==> src/rtl/router_input_buffer.sv <==
// Two-VC input buffer for one router port: per-VC flit FIFOs feeding a single
// registered output slot, with packet locking and round-robin between VCs.
module router_input_buffer #(
  parameter int DEPTH = 4,
  parameter int DW    = 35
) (
  input  logic          clk,
  input  logic          RST_,
  input  logic [DW-1:0] IDATA,
  input  logic          IVALID,
  input  logic          IVCH,
  output logic [1:0]    ORDY,
  output logic [DW-1:0] ODATA,
  output logic          OVALID,
  output logic          OVCH,
  input  logic [1:0]    IACK,
  input  logic [1:0]    ILCK,
  output logic          OVF
);

  localparam int AW = (DEPTH > 1) ? $clog2(DEPTH) : 1;
  localparam int CW = AW + 1;
  localparam logic [1:0] T_HEAD   = 2'b01;
  localparam logic [1:0] T_TAIL   = 2'b10;
  localparam logic [1:0] T_SINGLE = 2'b11;

  logic [1:0]    push;
  logic [1:0]    pop;
  logic [1:0]    nonempty;
  logic [1:0]    elig;
  logic [DW-1:0] head_data [2];

  logic          lock_act_reg;
  logic          lock_vc_reg;
  logic          last_vc_reg;
  logic          slot_free;
  logic          load;
  logic          sel;
  logic [DW-1:0] sel_data;
  logic [1:0]    sel_type;

  generate
    for (genvar gi = 0; gi < 2; gi++) begin : g_vc
      logic [DW-1:0] mem [DEPTH];
      logic [AW-1:0] wr_ptr_reg;
      logic [AW-1:0] rd_ptr_reg;
      logic [CW-1:0] count_reg;

      assign ORDY[gi]      = (count_reg != CW'(DEPTH));
      assign nonempty[gi]  = (count_reg != '0);
      assign push[gi]      = IVALID && (IVCH == 1'(gi)) && ORDY[gi];
      assign pop[gi]       = load && (sel == 1'(gi));
      assign head_data[gi] = mem[rd_ptr_reg];

      always_ff @(posedge clk) begin
        if (push[gi]) mem[wr_ptr_reg] <= IDATA;
      end

      // Pointers wrap naturally because DEPTH is a power of two.
      always_ff @(posedge clk or posedge RST_) begin
        if (RST_) begin
          wr_ptr_reg <= '0;
          rd_ptr_reg <= '0;
          count_reg  <= '0;
        end else begin
          if (push[gi]) wr_ptr_reg <= wr_ptr_reg + 1'b1;
          if (pop[gi])  rd_ptr_reg <= rd_ptr_reg + 1'b1;
          count_reg <= count_reg + CW'(push[gi]) - CW'(pop[gi]);
        end
      end
    end
  endgenerate

  always_comb begin
    elig      = 2'b00;
    sel       = 1'b0;
    slot_free = 1'b0;
    load      = 1'b0;
    sel_data  = '0;
    sel_type  = 2'b00;
    // A packet in flight owns the slot; ILCK only gates the start of packets.
    if (lock_act_reg) elig = nonempty & (lock_vc_reg ? 2'b10 : 2'b01);
    else              elig = nonempty & ~ILCK;
    if (&elig) sel = ~last_vc_reg;
    else       sel = elig[1];
    slot_free = !OVALID || IACK[OVCH];
    load      = slot_free && (|elig);
    sel_data  = head_data[sel];
    sel_type  = sel_data[DW-1:DW-2];
  end

  always_ff @(posedge clk or posedge RST_) begin
    if (RST_) begin
      ODATA        <= '0;
      OVALID       <= 1'b0;
      OVCH         <= 1'b0;
      OVF          <= 1'b0;
      lock_act_reg <= 1'b0;
      lock_vc_reg  <= 1'b0;
      last_vc_reg  <= 1'b1;
    end else begin
      if (IVALID && !ORDY[IVCH]) OVF <= 1'b1;
      if (load) begin
        ODATA       <= sel_data;
        OVALID      <= 1'b1;
        OVCH        <= sel;
        last_vc_reg <= sel;
        // Stray body/tail on an unlocked VC passes through as a single flit.
        if (sel_type == T_HEAD) begin
          lock_act_reg <= 1'b1;
          lock_vc_reg  <= sel;
        end else if (sel_type == T_TAIL || sel_type == T_SINGLE) begin
          lock_act_reg <= 1'b0;
        end
      end else if (slot_free) begin
        OVALID <= 1'b0;
      end
    end
  end

endmodule
==> config.mk <==
export PLATFORM = asap7
export DESIGN_NAME = router_input_buffer
export DESIGN_NICKNAME = d
export VERILOG_FILES = /design/src/rtl/router_input_buffer.sv
export SDC_FILE = /design/constraint.sdc
export NUM_CORES = 1
export LEC_CHECK = 0
export BUFFER_PORTS_ARGS = -buffer_cell BUFx2_ASAP7_75t_R
export CAP_MARGIN = 25
export CORE_MARGIN = 0.75
export CORE_UTILIZATION = 45
export CORNER = BC
export CTS_BUF_LIST = BUFx4_ASAP7_75t_R BUFx8_ASAP7_75t_R
export CTS_CLUSTER_DIAMETER = 8
export DETAILED_ROUTE_END_ITERATION = 10
export SYNTH_ARGS = -nofsm -noshare
export SYNTH_HDL_FRONTEND = slang
export SYNTH_SLANG_ARGS = --single-unit
==> constraint.sdc <==
# times in ps, capacitances in fF
create_clock -name clk -period 297 [get_ports clk]
set_input_delay 14.85 -clock clk [delete_from_list [all_inputs] [get_ports clk]]
set_output_delay 14.85 -clock clk [all_outputs]
set_load 0.5 [all_outputs]
==> flow_summary.toml, run 1 <==
[timing]
setup_viol = 0
min_period_over_period_pct = 88.8
rsz0062_at_grt = "no"
final_hold_viol_count = 0
worst_pin_slew_ps = 113
finClkSkew_ps = 5.91
slew_viol_final = 0
max_freq_mhz = 3790
fin_crit_ps = 264
timing.slew.headroom_pct = 64.5
setup_ws_ps = 33.4
setup_tns_ps = 0

[yosys]
synth_area_leaders = "DFFHQNx1 (37%), AO21x1 (12%), DFFASRHQNx1 (9.5%)"
synth_commonest_cells = "AO21x1 (289), DFFHQNx1 (280), NAND2x1 (146)"
ys.flop_type = "DFFHQNx1"
synth_compound_area_share_pct = 25.9
syn_area_um2 = 219
synth_seq_cells = 335
yosysMostFrequentCell = "AO21x1"
synth-adder-area-share_pct = 0.187
yosysSeqAreaShare_pct = 46.9
syn_area_per_cell_um2 = 0.135
synth_xor_area_share_pct = 1.03
synth_top_area_cell = "DFFHQNx1"
synthArstFlopShare_pct = 16.4
synthCells = 1619
synth_top_area_share_pct = 37.3
yosys.area_share.simple_pct = 18.9
synth_comb_area_leader = "compound AO/OA/AOI/OAI gates"
yosysWarnings = 1
synth_cell_types = 33

[status]
status = "complete, no violations"

[flow_run]
drv_cap = 0

[worst_setup_path]
crit_cells = 8
cp-end-kind = "flop"
cp.required_ps = 348
cp_cell_sequence = "AND2x2 -> AOI221x1 -> AND3x1 -> BUFx6f -> NAND2x1 -> FAx1 -> XNOR2x2 -> XNOR2x2"
worst-path-max-fanout = 38
worstRegToRegCells = 8
slowest_stage = "DFFASRHQNx1"
critPathKind = "reg -> reg"
path_delay_family = "simple AND/OR/NAND/NOR gates"
cp.arrival_ps = 315
crit_path_start_kind = "flop"
max_stage_delay_ps = 53
critPathBufInv = 1
path_common_cell = "XNOR2x2"

[place]
place.gp.congestion = 0.546
io_buffers = 82
dp_hpwl_um = 2880
place_ws_ps = 34.3

[routing]
wl_m2_um = 2060
wl_m3_um = 2240
vias = 15337
routed_wl_um = 4830
avgViaCountPerCell = 7.44
drt_drc_violations_left = 0
topRoutingLayerUsed = "M5"
wl_per_cell_um = 2.34
firstDrtPassIters = 4
drtIter0Drc = 255
wl_m4_um = 430
ant_nets = 0

[final_layout]
multi_input_area_um2 = 101
area_growth_pct = 14.2
largest_reg_flops = 280
drive_gt1_share_pct = 33.9
n_antenna_cell = 0
seqCellArea_um2 = 102
n_fill_cell = 2505
layout.nets = 1913

[cts]
postCtsSetupBuffers = 0
numCtsBuffers = 40
cts_tree = "built"
numClockSinks = 335
clk_path_buf_depth = 3
insertion_delay_ps = 67
clk_pin_slew_ps = 12
h-tree-depth = 2
root_buffer = "BUFx8"

[power]
seq_power_share_pct = 38.1
p_comb_share_pct = 46.5
power_frac_clock_pct = 15.4
switching_share_pct = 33.7
ir_drop_uv = 18400
p_int_uw = 6660
power.leakage_uw = 0.143
p_per_area_mw_per_mm2 = 40200
switchingPower_uw = 3380

[min_path]
min_path_type = "in -> reg"
hold_depth = 5

[die]
initial_core_util_pct = 45.4
die_w_um = 23.5
num_rows = 81
boundaryPins = 83
core_area_um2 = 482
die_h_um = 23.5
die_area_um2 = 554

[grt]
grt_max_degree = 62
track_usage_pct = 10.5
grt_overflow = 0
grt_pass1_vias = 13989
grt_first_pass_wirelength_um = 7470
metal layers:
layer,global-route usage [%],vias up
M1,-,5959
M2,26.6,8494
M3,20.6,782
M4,2.22,102
M5,1.74,0
M6,0,0
M7,0,-
per-stage QoR:
| step | cells | utilization [%] | hold slack, ps | total power (µW) | instance area (µm²) |
|---|---|---|---|---|---|
| after floorplan | 1673 | - | 18.4 | 7830 | 221 |
| after global placement | 1832 | 47.2 | 37.4 | 8360 | 227 |
| after detailed placement | 1832 | 47.2 | 37.3 | 8390 | 227 |
| after CTS | 2062 | 51.8 | 1.78 | 10100 | 250 |
| after global routing | 2062 | 51.8 | 0.662 | 10400 | 250 |
| final | 2062 | 51.8 | 5.03 | 10000 | 250 |
repair_timing:
item | CTS | global route
hold buffers | 156 | 0
endpoints found under the hold margin | 316 | 0
gates resized for setup | 0 | 0
worst paths after layout:
check	startpoint	slack (ps)	to
hold reg to reg	g_vc[1].mem[1][1]$_DFFE_PP_	44	g_vc[1].mem[1][1]$_DFFE_PP_
setup reg to reg	g_vc[1].count_reg[0]$_DFF_PP0_	33	g_vc[1].count_reg[2]$_DFF_PP0_
setup / recovery	g_vc[1].count_reg[0]$_DFF_PP0_	33	g_vc[1].count_reg[2]$_DFF_PP0_
max in group asynchronous	RST_	226	ODATA[19]$_DFFE_PP0P_
min in group asynchronous	RST_	5	ODATA[34]$_DFFE_PP0P_
hold / removal	IACK[0]	5	OVALID$_DFFE_PP0P_
final cells by class:
cell class	instances	share of cell area (%)
timing repair buffer	286	8.98
multi-input combinational	1020	40.4
tap	162	1.89
tie	55	0.963
clock inverter	7	0.199
clock buffer	67	4.23
sequential	335	41.0
inverter	130	2.30
worst register-to-register path: cells and delay by family (launching register included):
kind | cells | stage delay [ps]
xor gates and xnor gates | 2 | 48
buffers and inverters | 1 | 28
AOI/OAI and AO/OA | 1 | 27
and+or+nand+nor | 3 | 72
DFF | 1 | 53
adders and majority gates | 1 | 22
layout by cell type (no fill, tap or decap), types with 67 or more instances in the layout:
cell type	instances
AND4x1	73
OR2x2	68
INVx1	126
NAND2x1	146
NOR2x1	143
AO21x1	289
OAI21x1	67
BUFx2	238
OA211x2	76
OA21x2	69
DFFHQNx1	280
power by group through the flow:
stage          clock network, µW  registers, µW  logic (µW)
3_3_place_gp                   0           3880        4480
2_1_floorplan                  0           3840        3990
5_1_grt                     1610           3870        4900
4_1_cts                     1560           3830        4680
6_report                    1540           3830        4670
3_5_place_dp                   0           3880        4510
cell families after synthesis:
kind of cell | after synthesis
buffers and inverters | 263
AOI/OAI and AO/OA | 546
adders and majority gates | 2
and+or+nand+nor | 458
other | 1
xor gates and xnor gates | 14
DFF | 335
Power figures use the tool's default switching activity.
==> inputs of run 2 (changes only) <==
==> constraint.sdc (replaced) <==
# times in ps, capacitances in fF
create_clock -name clk -period 260 [get_ports clk]
set_input_delay 13 -clock clk [delete_from_list [all_inputs] [get_ports clk]]
set_output_delay 13 -clock clk [all_outputs]
set_load 0.5 [all_outputs]
==> run 2 against run 1 <==
  * Critical path depth unchanged
  * Sequential share of layout area down 0.46 points
  * Worst setup slack worse by 20 ps
  * Via count up 2.6%
  * Wire length up 5.0%
  * Global-route usage up 0.50 points
  * Non-clock buffer count up 23
  * Fmax up 7.0%
  * Final area up 1.1%
  * Worst hold slack worse by 0.44 ps
  * Clock skew down 2.0 ps
  * Critical endpoint unchanged
  * Highest routed layer unchanged
==> flow_summary.toml, run 2 (synthesis results as in run 1) <==
[final_layout]
n_fill_cell = 2538
layout_commonest_cell = "AO21x1"
layout.nets = 1937
fin_cells = 2087
largest_reg_flops = 280
seqCellArea_um2 = 102
mostFrequentLayoutCells = "AO21x1 (289), DFFHQNx1 (280), BUFx2 (239)"
area_growth_pct = 15.5
drive_gt1_share_pct = 34.9
n_antenna_cell = 0
multi_input_area_um2 = 101

[routing]
firstDrtPassIters = 4
vias = 15735
avgViaCountPerCell = 7.54
drt_drc_violations_left = 0
routed_wl_um = 5070
ant_nets = 0
wl_per_cell_um = 2.43
drtIter0Drc = 259

[timing]
fin_crit_ps = 246
finClkSkew_ps = 3.94
final_hold_viol_count = 0
setup_viol = 0
max_freq_mhz = 4060
hold_ws_ps = 4.59
rsz0062_at_grt = "no"
min_period_over_period_pct = 94.8
setup_ws_ps = 13.5
timing.slew.headroom_pct = 67.9
slew_viol_final = 0
worst_pin_slew_ps = 103

[grt]
use_m2_pct = 27.8
grt_max_degree = 46
grt_overflow = 0
grt_most_used_layer = "M2"
grt_first_pass_wirelength_um = 7810
use_m3_pct = 21.6
grt_use_m4_pct = 2.49
grt_pass1_vias = 14316
track_usage_pct = 11.0

[place]
place_ws_ps = 14.0
dp_hpwl_um = 3070
post-place-cells = 1854
place.gp.congestion = 0.549
io_buffers = 82

[cts]
insertion_delay_ps = 64
root_buffer = "BUFx8"
numClockSinks = 335
cts.repair.resized = 0
postCtsSetupBuffers = 0
cts_tree = "built"
clk_pin_slew_ps = 12
clk_path_buf_depth = 3
h-tree-depth = 2
numCtsBuffers = 41

[die]
die_area_um2 = 554
core_area_um2 = 482
boundaryPins = 83
num_rows = 81
die_h_um = 23.5
die_w_um = 23.5
initial_core_util_pct = 45.4

[min_path]
min_path_type = "in -> reg"
min_to = "OVALID$_DFFE_PP0P_"
hold_depth = 5
min-delay-start = "IACK[0]"

[worst_setup_path]
max_stage_delay_ps = 50
path_common_cell = "XNOR2x2"
worst-path-max-fanout = 38
crit_path_start_kind = "flop"
slowest_stage = "DFFASRHQNx1"
worstRegToRegCells = 8
critPathKind = "reg -> reg"
cp-end-kind = "flop"
timing.rr.start = "lock_act_reg$_DFFE_PP0P_"
cp.required_ps = 312
r2r_end = "g_vc[1].count_reg[2]$_DFF_PP0_"
ff2ff_setup_slack_ps = 14
cp_cell_sequence = "AND2x2 -> AOI221x1 -> AND3x1 -> BUFx6f -> NAND2x1 -> FAx1 -> XNOR2x2 -> XNOR2x2"
cp.arrival_ps = 298

[power]
power.leakage_uw = 0.146
p_per_area_mw_per_mm2 = 46200
ir_drop_uv = 21200

[flow_run]
drv_cap = 0

[status]
status = "complete, no violations"
## run 2: cell types whose count changed in the layout (fill, tap and decap cells not counted)
cell,previous run,this run
BUFx2,238,239
BUFx3,33,51
BUFx8,51,56
INVx5,1,0
BUFx4,16,15
BUFx6f,15,19
INVx3,3,2
OR3x1,4,3
OR3x2,1,2
## run 2: metal layers
layer / wire length (µm) / part of all wire [%] / vias up
M1: - / - / 6008
M2: 2140 / 42 / 8850
M3: 2380 / 47 / 780
M4: 457 / 9.0 / 97
M5: 89 / 1.8 / 0
M6: 0 / 0 / 0
M7: 0 / 0 / -
## run 2: worst max-delay path: cells and delay by family (launching register included)
family	cells	cell delay, ps
and+or+nand+nor	3	67
adders and majority gates	1	22
AOI/OAI and AO/OA	1	17
DFF	1	50
xor gates and xnor gates	2	48
buffers and inverters	1	28
## run 2: worst max-delay path by stage
stage / startpoint / cells past startpoint / end / slack (ps)
6_report: lock_act_reg$_DFFE_PP0P_ / 8 / g_vc[1].count_reg[2]$_DFF_PP0_ / 14
3_5_place_dp: lock_act_reg$_DFFE_PP0P_ / 8 / g_vc[1].count_reg[2]$_DFF_PP0_ / 14
2_1_floorplan: g_vc[1].count_reg[1]$_DFF_PP0_ / 8 / g_vc[0].count_reg[2]$_DFF_PP0_ / -7
5_1_grt: lock_act_reg$_DFFE_PP0P_ / 8 / g_vc[1].count_reg[2]$_DFF_PP0_ / 4
4_1_cts: lock_act_reg$_DFFE_PP0P_ / 8 / g_vc[1].count_reg[2]$_DFF_PP0_ / 11
3_3_place_gp: lock_act_reg$_DFFE_PP0P_ / 8 / g_vc[1].count_reg[2]$_DFF_PP0_ / 15
## run 2: where the power goes
part	leakage (µW)	total [µW]	switching, µW	internal (µW)
Sequential	0.0490	4370	646	3730
Clock	0.00986	1830	723	1110
Combinational	0.0866	5470	2550	2920
Total	0.146	11700	3910	7760
## run 2: what timing repair did
| action | CTS | global route |
|---|---|---|
| setup endpoints to repair | 0 | 0 |
| hold endpoints to repair | 310 | 0 |
| hold buffers | 157 | 0 |
## run 2: through the flow
stage | power [µW] | util [%] | instance area (µm²) | TNS, ps
after CTS | 11700 | 52.4 | 253 | 0
after global routing | 12100 | 52.4 | 253 | 0
after detailed placement | 9700 | 47.6 | 229 | 0
after floorplan | 8940 | - | 221 | -6.97
final | 11700 | 52.4 | 253 | 0
after global placement | 9670 | 47.6 | 229 | 0
## run 2: layout make-up
cell class                 count  share of cell area [%]
tie                           55                   0.952
multi-input combinational   1020                    39.9
inverter                     130                    2.27
sequential                   335                    40.6
clock inverter                 5                   0.127
tap                          162                    1.87
clock buffer                  71                    4.49
timing repair buffer         309                    9.76
==> inputs of run 3 (changes only) <==
--- a/config.mk
+++ b/config.mk
@@ -7,7 +7,7 @@
 export LEC_CHECK = 0
 export BUFFER_PORTS_ARGS = -buffer_cell BUFx2_ASAP7_75t_R
 export CAP_MARGIN = 25
-export CORE_MARGIN = 0.75
+export CORE_MARGIN = 1
 export CORE_UTILIZATION = 45
 export CORNER = BC
 export CTS_BUF_LIST = BUFx4_ASAP7_75t_R BUFx8_ASAP7_75t_R
==> run 3 against run 2 <==
  * Critical path depth unchanged
  * Global-route usage decreased by 0.65 points
  * Non-clock buffer count decreased by 12
  * Power decreased by 1.5%
  * Sequential share of layout area increased by 0.33 points
  * Clock power decreased by 8%
  * Register-to-register slack got worse by 3 ps
  * Final area decreased by 0.81%
  * Via count decreased by 1.4%
==> flow_summary.toml, run 3 (synthesis results as in run 1) <==
[place]
place_ws_ps = 11.5
dp_hpwl_um = 2990
io_buffers = 82
place.gp.congestion = 0.546
place_area_um2 = 229

[routing]
routed_wl_um = 4970
drt_drc_violations_left = 0
firstDrtPassIters = 4
vias = 15516
wl_per_cell_um = 2.40
avgViaCountPerCell = 7.50
ant_nets = 0
drtIter0Drc = 262

[timing]
worst_pin_slew_ps = 104
rsz0062_at_grt = "no"
timing.slew.headroom_pct = 67.4
setup_viol = 0
min_period_over_period_pct = 96.1
max_freq_mhz = 4000
final_hold_viol_count = 0
slew_viol_final = 0
setup_ws_ps = 10.1
finClkSkew_ps = 4.20
fin_crit_ps = 250

[cts]
clk_path_buf_depth = 3
insertion_delay_ps = 64
clk_pin_slew_ps = 13
root_buffer = "BUFx8"
cts.repair.resized = 0
cts_tree = "built"
numCtsBuffers = 40
h-tree-depth = 2
numClockSinks = 335

[final_layout]
layout.nets = 1924
drive_gt1_share_pct = 34.2
layout_commonest_cell = "AO21x1"
mostFrequentLayoutCells = "AO21x1 (289), DFFHQNx1 (280), BUFx2 (240)"
n_antenna_cell = 0
fin_util_pct = 52.1
fin_area_um2 = 251
largest_reg_flops = 280
area_growth_pct = 14.5

[flow_run]
drv_cap = 0

[worst_setup_path]
cp.arrival_ps = 299
cp-end-kind = "flop"
worst-path-max-fanout = 36
timing.rr.start = "lock_act_reg$_DFFE_PP0P_"
path_delay_family = "simple AND/OR/NAND/NOR gates"
max_stage_delay_ps = 50
path_common_cell = "XNOR2x2"
crit_path_start_kind = "flop"
r2r_end = "g_vc[0].count_reg[2]$_DFF_PP0_"
critPathBufInv = 1
critPathKind = "reg -> reg"
ff2ff_setup_slack_ps = 10
worstRegToRegCells = 8
cp.required_ps = 309
cp_cell_sequence = "AND2x2 -> OR3x2 -> AOI211x1 -> BUFx6f -> NAND2x1 -> FAx1 -> XNOR2x2 -> XNOR2x2"
slowest_stage = "DFFASRHQNx1"

[grt]
grt_first_pass_wirelength_um = 7700
track_usage_pct = 10.3
grt_overflow = 0
grt_pass1_vias = 14140
grt_max_degree = 65

[die]
die_h_um = 24.0
num_rows = 81
core_area_um2 = 481
die_w_um = 24.0
die_area_um2 = 578
boundaryPins = 83
initial_core_util_pct = 45.5

[power]
ir_drop_uv = 20100
p_per_area_mw_per_mm2 = 45900
power.leakage_uw = 0.144

[min_path]
min_path_type = "in -> reg"
min_to = "g_vc[0].wr_ptr_reg[0]$_DFFE_PP0P_"
hold_depth = 4
min-delay-start = "IVALID"

[status]
status = "complete, no violations"
==> run 3: through the flow <==
stage          setup TNS (ps)  total power, µW  instances  hold slack [ps]
2_1_floorplan           -6.97             8940       1673             16.6
3_3_place_gp                0             9640       1841             35.2
6_report                    0            11500       2068             6.41
4_1_cts                     0            11500       2068             2.55
3_5_place_dp                0             9680       1841             36.5
5_1_grt                     0            11900       2068             4.98
==> run 3: layout make-up <==
| cell class | instances | area [µm²] |
|---|---|---|
| clock inverters | 2 | 0.160 |
| tie cells | 55 | 2.41 |
| inverters | 130 | 5.74 |
| well taps | 162 | 4.72 |
| multi-input cells | 1020 | 101 |
| clock buffers | 67 | 10.3 |
| fillers | 2503 | 230 |
| flip-flops and latches | 335 | 102 |
| repair buffers | 297 | 23.8 |
==> run 3: where the power goes <==
group	switching [µW]	total, µW	internal (µW)
logic	2540	5440	2900
clock network	697	1690	997
registers	636	4360	3730
==> run 3: what timing repair did <==
item,CTS,global route
setup buffers,0,0
hold buffers,158,0
hold endpoints to repair,311,0
==> run 3: tightest hold or removal path, cell delays in order <==
cell	delay, ps
BUFx2	10
BUFx2	13
OA211x2	23
XNOR2x2	21
==> run 3: worst max-delay path by stage <==
stage / start / endpoint / cells past startpoint
5_1_grt: lock_act_reg$_DFFE_PP0P_ / g_vc[0].count_reg[2]$_DFF_PP0_ / 8
6_report: lock_act_reg$_DFFE_PP0P_ / g_vc[0].count_reg[2]$_DFF_PP0_ / 8
3_3_place_gp: lock_act_reg$_DFFE_PP0P_ / g_vc[0].count_reg[2]$_DFF_PP0_ / 8
3_5_place_dp: lock_act_reg$_DFFE_PP0P_ / g_vc[0].count_reg[2]$_DFF_PP0_ / 8
2_1_floorplan: g_vc[1].count_reg[1]$_DFF_PP0_ / g_vc[0].count_reg[2]$_DFF_PP0_ / 8
4_1_cts: lock_act_reg$_DFFE_PP0P_ / g_vc[0].count_reg[2]$_DFF_PP0_ / 8
==> run 3: metal layers <==
| layer | wire [µm] | vias to the layer above | GRT usage [%] |
|---|---|---|---|
| M7 | 0 | - | 0 |
| M6 | 0 | 0 | 0 |
| M5 | 124 | 0 | 2.22 |
| M4 | 398 | 108 | 1.69 |
| M3 | 2310 | 765 | 20.2 |
| M2 | 2130 | 8667 | 26.3 |
| M1 | - | 5976 | - |
